<file path="config.mk">
export PLATFORM = asap7
export DESIGN_NAME = alu_op_sequencer_flat
export DESIGN_NICKNAME = d
export VERILOG_FILES = /design/src/rtl/alu_seq_pkg.sv /design/src/rtl/alu_seq_if.sv /design/src/rtl/alu_seq_fifo.sv /design/src/rtl/alu_op_sequencer.sv /design/src/flat_wrapper.sv
export SDC_FILE = /design/constraint.sdc
export NUM_CORES = 1
export LEC_CHECK = 0
export BUFFER_PORTS_ARGS = -buffer_cell BUFx2_ASAP7_75t_R
export CAP_MARGIN = 20
export CORE_ASPECT_RATIO = 1.25
export CORE_UTILIZATION = 63
export CORNER = TC
export DETAILED_ROUTE_END_ITERATION = 16
export GPL_ROUTABILITY_DRIVEN = 0
export PLACE_DENSITY = 0.87
export REMOVE_ABC_BUFFERS = 1
export SLEW_MARGIN = 15
export SYNTH_ARGS = -nofsm -noshare
export SYNTH_HDL_FRONTEND = slang
export SYNTH_SLANG_ARGS = --single-unit
</file>
<file path="constraint.sdc">
# times in ps, capacitances in fF
create_clock -name clk -period 630 [get_ports clk]
set_input_delay 31.5 -clock clk [delete_from_list [all_inputs] [get_ports clk]]
set_output_delay 31.5 -clock clk [all_outputs]
set_load 1 [all_outputs]
</file>
<file path="src/rtl/alu_seq_pkg.sv">
// Shared opcodes, FSM state codes and instruction layout for the bit-serial ALU issue stage.
package alu_seq_pkg;

  localparam logic [2:0] OP_RESET = 3'b000;
  localparam logic [2:0] OP_NAND  = 3'b001;
  localparam logic [2:0] OP_ADD   = 3'b010;
  localparam logic [2:0] OP_LOGIC = 3'b011;
  localparam logic [2:0] OP_SUB   = 3'b100;

  localparam logic [1:0] S_IDLE = 2'd0;
  localparam logic [1:0] S_RUN  = 2'd1;
  localparam logic [1:0] S_CAPT = 2'd2;

  localparam int unsigned SERIAL_BITS = 4;

  typedef struct packed {
    logic [3:0] a;
    logic [3:0] b;
    logic [2:0] op;
  } alu_instr_t;

  function automatic logic is_legal_op(input logic [2:0] op);
    return (op == OP_NAND) || (op == OP_ADD) || (op == OP_LOGIC) || (op == OP_SUB);
  endfunction

endpackage

</file>
<file path="src/rtl/alu_seq_if.sv">
// Upstream handshake, ALU drive/return and result signals of the issue stage.
interface alu_seq_if;

  logic       in_valid;
  logic       in_ready;
  logic [3:0] in_a;
  logic [3:0] in_b;
  logic [2:0] in_op;

  logic [3:0] alu_a;
  logic [3:0] alu_b;
  logic [2:0] alu_opcode;
  logic [3:0] alu_c;
  logic       alu_zf;
  logic       alu_sf;
  logic       alu_cf;

  logic       res_valid;
  logic [3:0] res_c;
  logic [2:0] res_op;
  logic       res_zf;
  logic       res_sf;
  logic       res_cf;
  logic       err_illegal;

  modport slave (
    input  in_valid, in_a, in_b, in_op, alu_c, alu_zf, alu_sf, alu_cf,
    output in_ready, alu_a, alu_b, alu_opcode,
    output res_valid, res_c, res_op, res_zf, res_sf, res_cf, err_illegal
  );

  modport master (
    output in_valid, in_a, in_b, in_op, alu_c, alu_zf, alu_sf, alu_cf,
    input  in_ready, alu_a, alu_b, alu_opcode,
    input  res_valid, res_c, res_op, res_zf, res_sf, res_cf, err_illegal
  );

endinterface

</file>
<file path="src/rtl/alu_seq_fifo.sv">
// Synchronous FIFO with occupancy count; DEPTH must be a power of two so pointers wrap freely.
module alu_seq_fifo #(
  parameter int unsigned DEPTH = 4,
  parameter int unsigned WIDTH = 11
) (
  input  logic                   clk_i,
  input  logic                   rst_i,
  input  logic                   push_i,
  input  logic [WIDTH-1:0]       wdata_i,
  input  logic                   pop_i,
  output logic [WIDTH-1:0]       rdata_o,
  output logic                   full_o,
  output logic                   empty_o,
  output logic [$clog2(DEPTH):0] count_o
);

  localparam int unsigned PtrW = $clog2(DEPTH);
  localparam logic [PtrW:0] FullCnt = (PtrW + 1)'(DEPTH);
  localparam logic [PtrW:0] CntOne  = {{PtrW{1'b0}}, 1'b1};

  logic [WIDTH-1:0] mem_q [DEPTH];
  logic [PtrW-1:0]  wptr_q, rptr_q;
  logic [PtrW:0]    count_q;

  always_ff @(posedge clk_i) begin
    if (rst_i) begin
      wptr_q  <= '0;
      rptr_q  <= '0;
      count_q <= '0;
    end else begin
      if (push_i) wptr_q <= wptr_q + 1'b1;
      if (pop_i)  rptr_q <= rptr_q + 1'b1;
      case ({push_i, pop_i})
        2'b10:   count_q <= count_q + CntOne;
        2'b01:   count_q <= count_q - CntOne;
        default: count_q <= count_q;
      endcase
    end
  end

  always_ff @(posedge clk_i) begin
    if (push_i) mem_q[wptr_q] <= wdata_i;
  end

  assign rdata_o = mem_q[rptr_q];
  assign full_o  = (count_q == FullCnt);
  assign empty_o = (count_q == '0);
  assign count_o = count_q;

endmodule

</file>
<file path="src/rtl/alu_op_sequencer.sv">
// Issue stage: queues operations, drives each into the bit-serial ALU for SERIAL_BITS clocks,
// then captures the result and flags; the ALU is parked on OP_RESET between operations.
module alu_op_sequencer
  import alu_seq_pkg::*;
#(
  parameter int unsigned DEPTH = 4
) (
  input  logic     clk,
  input  logic     rst,
  alu_seq_if.slave bus
);

  localparam int unsigned CntW = $clog2(DEPTH) + 1;
  localparam int unsigned BitW = $clog2(SERIAL_BITS);
  localparam logic [BitW-1:0] LastBit = BitW'(SERIAL_BITS - 1);

  alu_instr_t      in_instr, fifo_rdata, ir_q, ir_d;
  logic            ready, accept, legal, push, pop, capture, full, empty;
  logic [CntW-1:0] count;
  logic [1:0]      state_q, state_d;
  logic [BitW-1:0] bitcnt_q, bitcnt_d;

  logic       res_valid_q, res_zf_q, res_sf_q, res_cf_q, err_q;
  logic [3:0] res_c_q;
  logic [2:0] res_op_q;

  assign in_instr = '{a: bus.in_a, b: bus.in_b, op: bus.in_op};
  assign ready    = (count != CntW'(DEPTH));
  assign accept   = bus.in_valid && ready;
  assign legal    = is_legal_op(bus.in_op);
  // Illegal opcodes still complete the handshake but never occupy a slot.
  assign push     = bus.in_valid && !full && legal;

  alu_seq_fifo #(
    .DEPTH(DEPTH),
    .WIDTH($bits(alu_instr_t))
  ) u_fifo (
    .clk_i  (clk),
    .rst_i  (rst),
    .push_i (push),
    .wdata_i(in_instr),
    .pop_i  (pop),
    .rdata_o(fifo_rdata),
    .full_o (full),
    .empty_o(empty),
    .count_o(count)
  );

  // empty reflects pre-edge occupancy, so a same-edge push is never bypassed into the IR.
  always_comb begin
    state_d  = state_q;
    bitcnt_d = bitcnt_q;
    ir_d     = ir_q;
    pop      = 1'b0;
    capture  = 1'b0;
    case (state_q)
      S_IDLE: begin
        if (!empty) begin
          pop      = 1'b1;
          ir_d     = fifo_rdata;
          bitcnt_d = '0;
          state_d  = S_RUN;
        end
      end
      S_RUN: begin
        bitcnt_d = bitcnt_q + 1'b1;
        if (bitcnt_q == LastBit) state_d = S_CAPT;
      end
      S_CAPT: begin
        capture = 1'b1;
        if (!empty) begin
          pop      = 1'b1;
          ir_d     = fifo_rdata;
          bitcnt_d = '0;
          state_d  = S_RUN;
        end else begin
          state_d = S_IDLE;
        end
      end
      default: state_d = S_IDLE;
    endcase
  end

  always_ff @(posedge clk) begin
    if (rst) begin
      state_q     <= S_IDLE;
      bitcnt_q    <= '0;
      ir_q        <= '0;
      res_valid_q <= 1'b0;
      res_c_q     <= '0;
      res_op_q    <= OP_RESET;
      res_zf_q    <= 1'b0;
      res_sf_q    <= 1'b0;
      res_cf_q    <= 1'b0;
      err_q       <= 1'b0;
    end else begin
      state_q     <= state_d;
      bitcnt_q    <= bitcnt_d;
      ir_q        <= ir_d;
      res_valid_q <= capture;
      err_q       <= accept && !legal;
      if (capture) begin
        res_c_q  <= bus.alu_c;
        res_op_q <= ir_q.op;
        res_zf_q <= bus.alu_zf;
        res_sf_q <= bus.alu_sf;
        res_cf_q <= bus.alu_cf;
      end
    end
  end

  assign bus.in_ready    = ready;
  assign bus.alu_a       = ir_q.a;
  assign bus.alu_b       = ir_q.b;
  assign bus.alu_opcode  = (state_q == S_RUN) ? ir_q.op : OP_RESET;
  assign bus.res_valid   = res_valid_q;
  assign bus.res_c       = res_c_q;
  assign bus.res_op      = res_op_q;
  assign bus.res_zf      = res_zf_q;
  assign bus.res_sf      = res_sf_q;
  assign bus.res_cf      = res_cf_q;
  assign bus.err_illegal = err_q;

endmodule

</file>
<file path="src/flat_wrapper.sv">
// flat-port wrapper written by rule: the top's interface ports become plain ports
module alu_op_sequencer_flat import alu_seq_pkg::*;
#(
  parameter int unsigned DEPTH = 4
)
  (clk, rst, bus_in_valid, bus_in_a, bus_in_b, bus_in_op, bus_alu_c, bus_alu_zf, bus_alu_sf, bus_alu_cf, bus_in_ready, bus_alu_a, bus_alu_b, bus_alu_opcode, bus_res_valid, bus_res_c, bus_res_op, bus_res_zf, bus_res_sf, bus_res_cf, bus_err_illegal);
  alu_seq_if bus_i ();
  input  logic clk;
  input  logic rst;
  input wire logic [$bits(bus_i.in_valid)-1:0] bus_in_valid;
  input wire logic [$bits(bus_i.in_a)-1:0] bus_in_a;
  input wire logic [$bits(bus_i.in_b)-1:0] bus_in_b;
  input wire logic [$bits(bus_i.in_op)-1:0] bus_in_op;
  input wire logic [$bits(bus_i.alu_c)-1:0] bus_alu_c;
  input wire logic [$bits(bus_i.alu_zf)-1:0] bus_alu_zf;
  input wire logic [$bits(bus_i.alu_sf)-1:0] bus_alu_sf;
  input wire logic [$bits(bus_i.alu_cf)-1:0] bus_alu_cf;
  output wire logic [$bits(bus_i.in_ready)-1:0] bus_in_ready;
  output wire logic [$bits(bus_i.alu_a)-1:0] bus_alu_a;
  output wire logic [$bits(bus_i.alu_b)-1:0] bus_alu_b;
  output wire logic [$bits(bus_i.alu_opcode)-1:0] bus_alu_opcode;
  output wire logic [$bits(bus_i.res_valid)-1:0] bus_res_valid;
  output wire logic [$bits(bus_i.res_c)-1:0] bus_res_c;
  output wire logic [$bits(bus_i.res_op)-1:0] bus_res_op;
  output wire logic [$bits(bus_i.res_zf)-1:0] bus_res_zf;
  output wire logic [$bits(bus_i.res_sf)-1:0] bus_res_sf;
  output wire logic [$bits(bus_i.res_cf)-1:0] bus_res_cf;
  output wire logic [$bits(bus_i.err_illegal)-1:0] bus_err_illegal;
  assign bus_i.in_valid = bus_in_valid;
  assign bus_i.in_a = bus_in_a;
  assign bus_i.in_b = bus_in_b;
  assign bus_i.in_op = bus_in_op;
  assign bus_i.alu_c = bus_alu_c;
  assign bus_i.alu_zf = bus_alu_zf;
  assign bus_i.alu_sf = bus_alu_sf;
  assign bus_i.alu_cf = bus_alu_cf;
  assign bus_in_ready = bus_i.in_ready;
  assign bus_alu_a = bus_i.alu_a;
  assign bus_alu_b = bus_i.alu_b;
  assign bus_alu_opcode = bus_i.alu_opcode;
  assign bus_res_valid = bus_i.res_valid;
  assign bus_res_c = bus_i.res_c;
  assign bus_res_op = bus_i.res_op;
  assign bus_res_zf = bus_i.res_zf;
  assign bus_res_sf = bus_i.res_sf;
  assign bus_res_cf = bus_i.res_cf;
  assign bus_err_illegal = bus_i.err_illegal;
  alu_op_sequencer #(.DEPTH(DEPTH)) u_core (.clk(clk), .rst(rst), .bus(bus_i));
endmodule
</file>
==> parameters.txt, run 1 <==
Parameter                              Value

Placement
  Number of placed instances with taps included    around 480
  Placed Area    roughly 53 sq um
  # port buffers    44
  HPWL reported at the end of detailed placement    approximately 530 um

Floorplanning
  Horizontal die dimension    10.0 um
  # IOs    45
  Area of the die    120 sq um
  Starting density of the core    65.4%
  Chip Height    about 12 um
  Area of the core    77.2 sq um
  Number of rows created at floorplan    36

Timing
  Post-route clock period utilization    55.1%
  Final-report setup violation count    0
  Min Clock Period, post-route    347 ps
  Setup Skew    approximately 6.5 ps
  Sum Neg Setup Slack    0 ps
  Total count of max-transition violations in the final report    0
  Slew @ Worst Pin    204 ps
  Worst Hold Slack    approximately 6.2 ps
  Worst slew margin relative to its limit    36.3%
  Upper clock frequency limit    2880 MHz
  Setup repair after global routing missed its margin    false
  Final-report hold violation count    0

Setup path
  Slack of the worst reg-to-reg path    283 ps
  Depth of the most critical reg-to-reg path    5
  End point of the critical path    u_core.u_fifo.mem_q[1][3]
  Element type at the critical path end    flip-flop
  Required time at the worst-slack endpoint    681 ps
  Worst flop-to-flop path endpoint    u_core.u_fifo.mem_q[1][3]
  Critical Setup Path Class    flip-flop to flip-flop
  CP Launch Point    u_core.u_fifo.count_o[0]
  Type of origin of the critical path    flip-flop
  Data arrival time of the critical path    398 ps
  Maximum fanout along the worst path    22
  Critical R2R Launch    u_core.u_fifo.count_o[0]

Routing
  Drt total wl    820 um
  Routed wire per std cell    1.56 um
  Remaining DRCs    0
  First DRT Iteration DRCs    53
  Via count normalized by instance count    6.37
  Post-detailed-route count of antenna-violating nets    0
  Total via count after detailed routing    3338
  Length of the first detailed-routing pass in iterations    4

Finish
  Final core utilization    74.3%
  Area taken by multi-input logic gates    22.7 sq um
  Filler Cells Inserted    between 300 and 400
  Final standard cell area without fillers    about 57 sq um
  Layout Area Growth over Synthesis    13.6%
  Count of placed standard cells in the final layout, fillers left out    about 520
  Layout net count    469
  Share of final-layout standard cells stronger than drive strength 1    43.6%
  Ant diodes    0
  Area taken by flip-flops and latches    22.7 sq um

Global routing
  Largest net degree at the start of global routing    35
  First-pass GRT wire length    about 1.4 mm
  Total Routing Usage GR    8.62%
  Total congestion overflow    0
  Number of global-route vias before repair    3203

Clocking
  Post-CTS Repair Setup Buffers    0
  Clock H-tree levels    3
  Clock sink count    just under 80
  Clock transition time at the flip-flop clock pins of the worst setup and hold paths    ~38 ps
  Cell at the root of the clock tree    BUFx2_ASAP7_75t_R
  TritonCTS clock tree    done
  Clock Tree Buf Depth    2
  Total clock buffers created by CTS    9
  Worst-Skew Late Latency    between 60 and 70 ps

Logic synthesis
  Count of synthesis-stage warnings from yosys    1
  Most repeated cell in the gate-level netlist after synthesis    DFFHQNx1_ASAP7_75t_R
  Share of async-settable or async-resettable flops after synthesis    0%
  Top cells by instance count after synthesis    DFFHQNx1_ASAP7_75t_R, NAND2x1_ASAP7_75t_R, INVx1_ASAP7_75t_R
  Main flop type after synthesis    DFFHQNx1_ASAP7_75t_R
  Synth unique cells    22
  Synthesized area per cell    0.128 sq um
  Library cell occupying the most area in the post-synthesis netlist    DFFHQNx1_ASAP7_75t_R
  Fraction of synthesized cell area taken by the top area cell type    45.1%
  Mapped Area    50.5 sq um
  Top cells by area in the synthesized netlist    DFFHQNx1_ASAP7_75t_R, NAND2x1_ASAP7_75t_R, OA211x2_ASAP7_75t_R, OA21x2_ASAP7_75t_R, INVx1_ASAP7_75t_R
  Part of the Yosys area used for sequential elements    45.1%
  Post-synthesis instance total    between 300 and 400
  Post-synthesis register bit count    78

Pwr
  Leakage power    52.1 nW
  Highest ir drop seen on vdd    ~0.002 V
  PwrDens    8650 nW/um^2

Min path
  Worst hold-check path type    input pin to flip-flop

Run status
  Status    complete, no violations

Flow run
  Count of maximum capacitance violations    0
==> registers in the layout, indices dropped and copies added (netlist names), 3 cells and up <==
name                   flops
u_core.bus.alu_b           4
u_core.u_fifo.mem_q       44
u_core.bus.res_op          3
u_core.bus.res_c           4
u_core.ir_q                3
u_core.bus.alu_a           4
u_core.u_fifo.count_o      3
==> timing repair <==
action | 4_1_cts | 5_1_grt
hold endpoints to repair | 56 | 20
hold buffers | 22 | 7
gates resized for setup | 0 | 0
==> cells in the final DEF, fill, tap and decap left out <==
cell type             instances
XNOR2x2_ASAP7_75t_R           4
OR3x1_ASAP7_75t_R            13
NOR2x1_ASAP7_75t_R            2
XNOR2x1_ASAP7_75t_R           1
BUFx10_ASAP7_75t_R            2
BUFx6f_ASAP7_75t_R            2
BUFx4f_ASAP7_75t_R            1
AO21x1_ASAP7_75t_R           13
DFFHQNx1_ASAP7_75t_R         78
INVx3_ASAP7_75t_R             1
NAND2x1_ASAP7_75t_R          72
OA211x2_ASAP7_75t_R          44
AND4x1_ASAP7_75t_R            2
BUFx2_ASAP7_75t_R            83
OR4x2_ASAP7_75t_R             1
OA21x2_ASAP7_75t_R           50
OR2x2_ASAP7_75t_R             3
OR5x1_ASAP7_75t_R             1
AND3x1_ASAP7_75t_R            6
INVx1_ASAP7_75t_R            56
OR4x1_ASAP7_75t_R             5
AND2x2_ASAP7_75t_R            5
BUFx24_ASAP7_75t_R            1
OAI21x1_ASAP7_75t_R           5
AOI21x1_ASAP7_75t_R           1
==> how the worst min path moves through the flow <==
stage	start	end	slack (ps)	cells past startpoint
after floorplan	rst	u_core.bitcnt_q[1]	26	1
after CTS	bus_in_a[1]	u_core.u_fifo.mem_q[1][8]	2	3
after global routing	bus_in_b[3]	u_core.u_fifo.mem_q[1][6]	0.6	3
after detailed placement	bus_in_valid	u_core.bus.err_illegal	54	2
after global placement	bus_in_valid	u_core.bus.err_illegal	54	2
final	bus_in_b[3]	u_core.u_fifo.mem_q[0][6]	6	3
==> routing by layer <==
metal	share of wire (%)	up-vias	track usage [%]	routed length, um
M1	-	1398	-	-
M2	40	1788	18.7	325
M3	50	125	17.1	408
M4	7.7	27	3.27	63
M5	2.8	0	3.04	23
M6	0	0	0	0
M7	0	-	0	0
==> layout make-up <==
class                           count  share of cell area (%)
Clock buffer                       14                    2.95
Multi-Input combinational cell    228                    39.5
Tap cell                           72                    3.66
Sequential cell                    78                    39.7
Inverter                           56                    4.27
Clock inverter                      1                   0.127
Timing Repair Buffer               75                    9.79
==> kinds of logic after synthesis <==
logic type	count (synthesis)	synth area share, %
XOR/XNOR	5	1.62
AND/OR/NAND/NOR	110	19.4
AO/OA/AOI/OAI	113	23.9
buffers and inverters	87	10.0
flip-flops	78	45.1
==> metrics by stage <==
stage          power, mW  worst slack, ps
4_1_cts            0.495              286
5_1_grt            0.511              273
3_5_place_dp       0.401              291
2_1_floorplan      0.375              323
6_report           0.496              283
3_3_place_gp       0.398              298
==> report_power, final <==
group	switching (mW)	internal [mW]	leakage [nW]
combinational	0.0623	0.0938	32.6
sequential	0.0351	0.208	17.3
clock	0.0486	0.0483	2.23
total	0.146	0.350	52.1
==> critical path, stage by stage (launching register included) <==
cell and delay (ps):
DFFHQNx1_ASAP7_75t_R 73, NAND2x1_ASAP7_75t_R 39, OAI21x1_ASAP7_75t_R 35, OR4x1_ASAP7_75t_R 116
NAND2x1_ASAP7_75t_R 36, OA21x2_ASAP7_75t_R 27
Note: power is estimated with default switching activity, not from simulation.
==> run 2: changes to the inputs <==
ABC_AREA = 1   (was unset)
CORE_UTILIZATION = 53   (was 63)
PLACE_DENSITY = 0.78   (was 0.87)
clock period = 295 ps   (was 630 ps; I/O delays follow)
==> run 2 against run 1 <==
Flip-flop and latch count did not move. Synthesized cell count increased by 0.76%. Worst hold slack improved by 2.5 ps. Via count rose by 0.15%. Largest cell class is now multi-input combinational cells.
==> parameters.txt, run 2 <==
Parameter                              Value

Logic synthesis
  Part of the Yosys area used for sequential elements    44.8% (-0.28 points)
  Library cell occupying the most area in the post-synthesis netlist    DFFHQNx1_ASAP7_75t_R
  Fraction of synthesized cell area taken by the top area cell type    44.8% (-0.28 points)
  Most repeated cell in the gate-level netlist after synthesis    DFFHQNx1_ASAP7_75t_R
  Post-synthesis register bit count    78 (unchanged)
  Share of async-settable or async-resettable flops after synthesis    0% (unchanged)
  Top cells by instance count after synthesis    DFFHQNx1_ASAP7_75t_R, AO21x1_ASAP7_75t_R, NOR2x1_ASAP7_75t_R
  Mapped Area    50.8 sq um (+0.64%)
  Post-synthesis instance total    396 (+0.76%)
  Count of synthesis-stage warnings from yosys    1 (unchanged)
  Synthesized area per cell    0.128 sq um (-0.13%)
  Top cells by area in the synthesized netlist    DFFHQNx1_ASAP7_75t_R, AO21x1_ASAP7_75t_R, NOR2x1_ASAP7_75t_R, INVx1_ASAP7_75t_R, AO21x2_ASAP7_75t_R
  Synth unique cells    29 (+32%)
  Main flop type after synthesis    DFFHQNx1_ASAP7_75t_R

Global routing
  Largest net degree at the start of global routing    28 (-20%)
  Total congestion overflow    0 (unchanged)
  Total Routing Usage GR    8.05% (-0.57 points)
  First-pass GRT wire length    1.42 mm (+3.8%)
  Number of global-route vias before repair    3230 (+0.84%)

Setup path
  Count of buffer and inverter cells on the critical path    0 (unchanged)
  Element type at the critical path end    flip-flop
  CP Cell Sequence    NAND2x1, OAI21x1, NOR2x2, NAND2x2, NOR2x2, NOR2x1, AO21x2
  Cell with the largest stage delay on the worst path    DFFHQNx1_ASAP7_75t_R
  Depth of the most critical reg-to-reg path    7 (+2)
  Critical R2R Launch    u_core.u_fifo.count_o[1]
  Family with the most delay on the worst path    simple AND/OR/NAND/NOR gates
  Worst flop-to-flop path endpoint    u_core.u_fifo.mem_q[1][4]
  Required time at the worst-slack endpoint    345 ps (-336 ps)
  Type of origin of the critical path    flip-flop
  Critical Setup Path Class    flip-flop to flip-flop
  Maximum fanout along the worst path    22 (unchanged)
  Largest stage delay on the critical path    67 ps (-50 ps)
  Data arrival time of the critical path    328 ps (-70 ps)
  Slack of the worst reg-to-reg path    17 ps (-266 ps)
  Cell repeated most along the worst path    NOR2x2_ASAP7_75t_R

Floorplanning
  Horizontal die dimension    10.8 um (+7.5%)
  Number of rows created at floorplan    40 (+11%)
  Area of the die    139 sq um (+16%)
  Chip Height    12.9 um (+7.8%)
  Area of the core    93.9 sq um (+22%)
  # IOs    45 (unchanged)
  Starting density of the core    54.1% (-11 points)

Finish
  Share of final-layout standard cells stronger than drive strength 1    34.8% (-8.8 points)
  Largest register by flop count    u_core.u_fifo.mem_q
  Final core utilization    62.9% (-11 points)
  Ant diodes    0 (unchanged)
  Commonest non-fill, non-tap cell in the layout    BUFx2_ASAP7_75t_R
  Commonest cells after routing, fill and taps aside    BUFx2_ASAP7_75t_R, DFFHQNx1_ASAP7_75t_R, AO21x1_ASAP7_75t_R, NOR2x1_ASAP7_75t_R, INVx1_ASAP7_75t_R
  Area taken by flip-flops and latches    22.7 sq um (unchanged)
  Area taken by multi-input logic gates    23.6 sq um (+4.0%)
  Flip-flop count of the largest register after layout    44 (unchanged)
  Count of placed standard cells in the final layout, fillers left out    554 (+5.7%)
  Layout Area Growth over Synthesis    16.3%
  Layout net count    490 (+4.5%)
  Filler Cells Inserted    513 (+30%)

Pwr
  Highest ir drop seen on vdd    0.00676 V (+240%)
  Net Switching    0.464 mW (+220%)
  Sequential power share    43.4% (-5.6 points)
  Logic pwr share    42.0% (+10 points)
  Sw frac    34.1% (+4.6 points)
  Internal power consumption    0.899 mW (+160%)
  Leakage power    49.5 nW (-5.0%)
  PwrDens    23100 nW/um^2 (+170%)
  Fraction of power consumed by the clock network    14.6% (-4.9 points)

Run status
  Status    complete, no violations

Min path
  Min-Delay Endpoint    u_core.u_fifo.mem_q[0][9]
  Worst hold-check path type    input pin to flip-flop
  Hold Crit Start    bus_in_a[2]
  Cell count of the worst hold path    4 (+1)

Routing
  Via count normalized by instance count    6.03 (-5.3%)
  Post-detailed-route count of antenna-violating nets    0 (unchanged)
  Remaining DRCs    0 (unchanged)
  First DRT Iteration DRCs    63 (+19%)
  Total M4 wirelength after detailed routing    66 um (+4.8%)
  Drt total wl    856 um (+4.4%)
  Routed wire per std cell    1.55 um (-1.3%)
  M2 layer wirelength in the final routing    321 um (-1.2%)
  Total via count after detailed routing    3343 (+0.15%)
  Routed M3 length    438 um (+7.4%)
  Length of the first detailed-routing pass in iterations    2 (-2)

Clocking
  Clock transition time at the flip-flop clock pins of the worst setup and hold paths    23 ps (-15 ps)
  Clock H-tree levels    3 (unchanged)
  Total clock buffers created by CTS    9 (unchanged)
  Clock sink count    78 (unchanged)
  # hold bufs at CTS    38 (+73%)
  Cell at the root of the clock tree    BUFx4_ASAP7_75t_R
  Post-CTS sizing    0 (unchanged)
  Clock Tree Buf Depth    2 (unchanged)
  Post-CTS Repair Setup Buffers    0 (unchanged)
  TritonCTS clock tree    done
  Worst-Skew Late Latency    63 ps (-3 ps)

Timing
  Worst slew margin relative to its limit    52.7% (+16 points)
  Slew @ Worst Pin    151 ps (-52.5 ps)
  Min Clock Period, post-route    278 ps (-69.2 ps)
  Total count of max-transition violations in the final report    0 (unchanged)
  Post-route clock period utilization    94.3% (+39 points)
  Final-report setup violation count    0 (unchanged)
  Setup repair after global routing missed its margin    false
  Worst Hold Slack    8.67 ps (+2.48 ps)
  Sum Neg Setup Slack    0 ps (unchanged)
  Final-report hold violation count    0 (unchanged)
  Setup Skew    3.48 ps (-3.07 ps)
  Upper clock frequency limit    3600 MHz (+25%)

Placement
  HPWL reported at the end of detailed placement    564 um (+7.3%)
  # port buffers    44 (unchanged)
  Number of placed instances with taps included    499 (+4.4%)

Flow run
  Count of maximum capacitance violations    0 (unchanged)
## run 2: cell count changes after synthesis, moves of 18 or more
cell / before / now
NOR2x1_ASAP7_75t_R: 2 / 66
AO21x1_ASAP7_75t_R: 13 / 67
NAND2x1_ASAP7_75t_R: 72 / 20
OA21x2_ASAP7_75t_R: 50 / 7
OA211x2_ASAP7_75t_R: 44 / 11
AO21x2_ASAP7_75t_R: 0 / 18
## run 2: cell type report
| cell class | instances | share of cell area (%) |
|---|---|---|
| Clock inverter | 2 | 0.247 |
| Inverter | 46 | 3.43 |
| Clock buffer | 14 | 2.62 |
| Sequential cell | 78 | 38.5 |
| Multi-Input combinational cell | 244 | 39.9 |
| Tap cell | 80 | 3.95 |
| Timing Repair Buffer | 90 | 11.4 |
## run 2: routing by layer
layer / up-vias / global-route usage (%) / share of wire (%)
M6: 0 / 0 / 0
M3: 136 / 17.1 / 51
M5: 0 / 3.50 / 3.5
M4: 28 / 2.08 / 7.7
M2: 1758 / 16.6 / 38
M1: 1421 / - / -
M7: - / 0 / 0
## run 2: power groups by stage
| stage | sequential [mW] | clock (mW) | combinational, mW |
|---|---|---|---|
| final | 0.591 | 0.199 | 0.573 |
| after floorplan | 0.614 | 0 | 0.466 |
| after CTS | 0.592 | 0.200 | 0.575 |
| after global routing | 0.599 | 0.210 | 0.604 |
| after detailed placement | 0.606 | 0 | 0.563 |
| after global placement | 0.606 | 0 | 0.556 |
## run 2: worst max path at each step
stage                                        start                        end  slack (ps)  depth (start not counted)
after floorplan            u_core.u_fifo.rptr_q[1]        u_core.bus.alu_b[0]         -40                          5
after global placement    u_core.u_fifo.count_o[1]  u_core.u_fifo.mem_q[3][6]          24                          7
after detailed placement  u_core.u_fifo.count_o[1]  u_core.u_fifo.mem_q[3][2]          17                          7
after CTS                 u_core.u_fifo.count_o[1]  u_core.u_fifo.mem_q[3][2]          18                          7
after global routing      u_core.u_fifo.count_o[1]  u_core.u_fifo.mem_q[1][4]           2                          7
final                     u_core.u_fifo.count_o[1]  u_core.u_fifo.mem_q[1][4]          17                          7
## run 2: per-stage QoR
stage	total power, mW	setup WS [ps]	cell area (sq um)
global placement	1.16	24.0	54.6
floorplan	1.08	-40.4	48.3
finish	1.36	16.9	59.1
detailed placement	1.17	17.0	54.6
CTS	1.37	17.9	59.0
global route	1.41	2.20	59.1
## run 2: cell families after synthesis
family | count (synthesis) | synth area share, %
compound gates | 123 | 24.1
xor+xnor | 2 | 0.631
buf+inv | 74 | 8.81
flops | 78 | 44.8
simple gates | 119 | 21.7
## run 2: worst reg2reg max path: stages, from the launching register on
cell,delay (ps)
DFFHQNx1_ASAP7_75t_R,67
NAND2x1_ASAP7_75t_R,22
OAI21x1_ASAP7_75t_R,24
NOR2x2_ASAP7_75t_R,28
NAND2x2_ASAP7_75t_R,30
NOR2x2_ASAP7_75t_R,49
NOR2x1_ASAP7_75t_R,26
AO21x2_ASAP7_75t_R,21
==> run 3: changes to the inputs <==
BUFFER_PORTS_ARGS = unset   (was -buffer_cell BUFx2_ASAP7_75t_R)
CORE_UTILIZATION = 56   (was 53)
DONT_BUFFER_PORTS = 1   (was unset)
PLACE_DENSITY = 0.77   (was 0.78)
RECOVER_POWER = 50   (was unset)
==> run 3 against run 2 <==
Sequential power barely moved. Cell count grew 1.8%. Count of clock-buffer cells in the layout down 2. Critical endpoint is now u_core.u_fifo.mem_q[1][5]. First-iteration DRC count grew 16%. Critical path type unchanged. Design area up 2.0%. Register-to-register slack got worse by 13 ps.
==> parameters.txt, run 3 (synthesized netlist as in run 2, its figures left out) <==
Parameter                              Value

Run status
  Status    complete, no violations

Finish
  Commonest non-fill, non-tap cell in the layout    BUFx2_ASAP7_75t_R
  Layout net count    502 (+2.4%)
  Area taken by multi-input logic gates    23.8 sq um (+0.74%)
  Flip-flop count of the largest register after layout    44 (unchanged)
  Largest register by flop count    u_core.u_fifo.mem_q
  Layout Area Growth over Synthesis    18.6%
  Area taken by flip-flops and latches    22.7 sq um (unchanged)
  Ant diodes    0 (unchanged)
  Commonest cells after routing, fill and taps aside    BUFx2_ASAP7_75t_R, DFFHQNx1_ASAP7_75t_R, NOR2x1_ASAP7_75t_R, AO21x1_ASAP7_75t_R, INVx1_ASAP7_75t_R
  Count of placed standard cells in the final layout, fillers left out    564 (+1.8%)
  Filler Cells Inserted    473 (-7.8%)
  Share of final-layout standard cells stronger than drive strength 1    36.0% (+1.2 points)

Pwr
  Sw frac    34.3% (+0.24 points)
  Fraction of power consumed by the clock network    16.1% (+1.5 points)
  PwrDens    23700 nW/um^2 (+2.5%)
  Internal power consumption    0.936 mW (+4.2%)
  Logic pwr share    42.4% (+0.4 points)
  Highest ir drop seen on vdd    0.00664 V (-1.7%)
  Leakage power    50.3 nW (+1.8%)
  Sequential power share    41.4% (-2.0 points)
  Net Switching    0.489 mW (+5.3%)

Floorplanning
  Area of the core    89.3 sq um (-4.9%)
  Horizontal die dimension    10.5 um (-2.2%)
  Chip Height    12.6 um (-2.3%)
  Number of rows created at floorplan    39 (-2.5%)
  Area of the die    133 sq um (-4.5%)
  # IOs    45 (unchanged)
  Starting density of the core    56.9% (+2.8 points)

Setup path
  Required time at the worst-slack endpoint    349 ps (+4 ps)
  Critical R2R Launch    u_core.u_fifo.count_o[1]
  Critical Setup Path Class    flip-flop to flip-flop
  Element type at the critical path end    flip-flop
  Type of origin of the critical path    flip-flop
  Maximum fanout along the worst path    11 (-50%)
  Worst flop-to-flop path endpoint    u_core.u_fifo.mem_q[1][5]
  Data arrival time of the critical path    345 ps (+16 ps)
  Depth of the most critical reg-to-reg path    7 (unchanged)
  Slack of the worst reg-to-reg path    4 ps (-13 ps)

Routing
  Post-detailed-route count of antenna-violating nets    0 (unchanged)
  Length of the first detailed-routing pass in iterations    2 (unchanged)
  Via count normalized by instance count    6.18 (+2.4%)
  M2 layer wirelength in the final routing    342 um (+6.5%)
  Routed M3 length    492 um (+12%)
  Total M4 wirelength after detailed routing    72 um (+9.1%)
  Remaining DRCs    0 (unchanged)
  First DRT Iteration DRCs    73 (+16%)
  Total via count after detailed routing    3485 (+4.2%)
  Drt total wl    936 um (+9.3%)
  Routed wire per std cell    1.66 um (+7.4%)

Timing
  Min Clock Period, post-route    291 ps (+12.5 ps)
  Setup Skew    7.84 ps (+4.37 ps)
  Total count of max-transition violations in the final report    0 (unchanged)
  Fin worst setup slack    4.40 ps (-12.5 ps)
  Final-report setup violation count    0 (unchanged)
  Slew @ Worst Pin    158 ps (+6.33 ps)
  Worst Hold Slack    4.88 ps (-3.79 ps)
  Setup repair after global routing missed its margin    true
  Sum Neg Setup Slack    0 ps (unchanged)
  Final-report hold violation count    0 (unchanged)
  Upper clock frequency limit    3440 MHz (-4.3%)
  Post-route clock period utilization    98.5% (+4.2 points)
  Worst slew margin relative to its limit    50.7% (-2.0 points)

Clocking
  Cell at the root of the clock tree    BUFx2_ASAP7_75t_R
  Clock Tree Buf Depth    2 (unchanged)
  TritonCTS clock tree    done
  Clock sink count    78 (unchanged)
  Clock transition time at the flip-flop clock pins of the worst setup and hold paths    44 ps (+21 ps)
  Post-CTS sizing    0 (unchanged)
  Total clock buffers created by CTS    9 (unchanged)
  Worst-Skew Late Latency    69 ps (+6 ps)
  Clock H-tree levels    3 (unchanged)

Min path
  Min-Delay Endpoint    u_core.bus.res_c[3]
  Cell count of the worst hold path    4 (unchanged)
  Hold Crit Start    bus_alu_c[3]
  Worst hold-check path type    input pin to flip-flop

Flow run
  Count of maximum capacitance violations    0 (unchanged)

Global routing
  First-pass GRT wire length    1.50 mm (+5.1%)
  Largest net degree at the start of global routing    28 (unchanged)
  Number of global-route vias before repair    3401 (+5.3%)
  Total Routing Usage GR    8.70% (+0.65 points)
  Total congestion overflow    0 (unchanged)

Placement
  Worst slack at placement    16.3 ps (-0.706 ps)
  Number of placed instances with taps included    452 (-9.4%)
  HPWL reported at the end of detailed placement    549 um (-2.7%)
  # port buffers    0 (-100%)
-- run 3: cell count changes in the layout (fill, tap and decap cells not counted), sizes merged --
cell,delta
BUF,+8
INV,+2
NOR2,+2
-- run 3: worst max-delay path by stage --
stage | from | to | slack [ps] | depth (start not counted)
2_1_floorplan | u_core.u_fifo.rptr_q[1] | u_core.bus.alu_b[0] | -40 | 5
3_3_place_gp | u_core.u_fifo.count_o[1] | u_core.u_fifo.mem_q[3][3] | 24 | 7
3_5_place_dp | u_core.u_fifo.count_o[1] | u_core.u_fifo.mem_q[1][6] | 16 | 7
4_1_cts | u_core.u_fifo.count_o[1] | u_core.u_fifo.mem_q[3][9] | 1 | 8
5_1_grt | u_core.u_fifo.count_o[1] | u_core.u_fifo.mem_q[1][5] | -4 | 7
6_report | u_core.u_fifo.count_o[1] | u_core.u_fifo.mem_q[1][5] | 4 | 7
-- run 3: layout make-up --
cell class              count  share of cell area [%]
flip-flops and latches     78                    37.7
inverters                  46                    3.36
multi-input cells         246                    39.4
well taps                  78                    3.77
clock inverters             4                   0.629
clock buffers              12                    2.73
repair buffers            100                    12.3
-- run 3: routing by layer --
metal	share of wire (%)	track usage (%)
M2	37	17.7
M3	53	18.7
M4	7.7	2.04
M5	3.2	3.93
M6	0	0
M7	0	0
-- run 3: power by group through the flow --
stage                     clock, mW  sequential (mW)  combinational [mW]
final                         0.230            0.591               0.605
after global routing          0.241            0.599               0.634
after CTS                     0.231            0.591               0.599
after detailed placement          0            0.607               0.543
after global placement            0            0.606               0.536
after floorplan                   0            0.614               0.466
-- run 3: critical path: stages (launching register included) --
cell and delay [ps]:
DFFHQNx1_ASAP7_75t_R 71, NAND2x1_ASAP7_75t_R 29, OAI21x1_ASAP7_75t_R 13, BUFx2_ASAP7_75t_R 24, NOR2x2_ASAP7_75t_R 22, NAND2x2_ASAP7_75t_R 28
NOR2x1_ASAP7_75t_R 51, AO21x2_ASAP7_75t_R 36
-- run 3: through the flow --
stage               util (%)  cell area, sq um  total power, mW
detailed placement      57.3              51.1             1.15
CTS                     66.6              59.4             1.42
global placement        57.3              51.1             1.14
global route            67.5              60.3             1.47
finish                  67.5              60.3             1.43
floorplan                  -              48.3             1.08
-- run 3: repair_timing --
| item | CTS | global route |
|---|---|---|
| endpoints found under the hold margin | 68 | 9 |
| endpoints found under the setup margin | 0 | 22 |
| hold buffers | 86 | 7 |
| setup buffers | 0 | 1 |
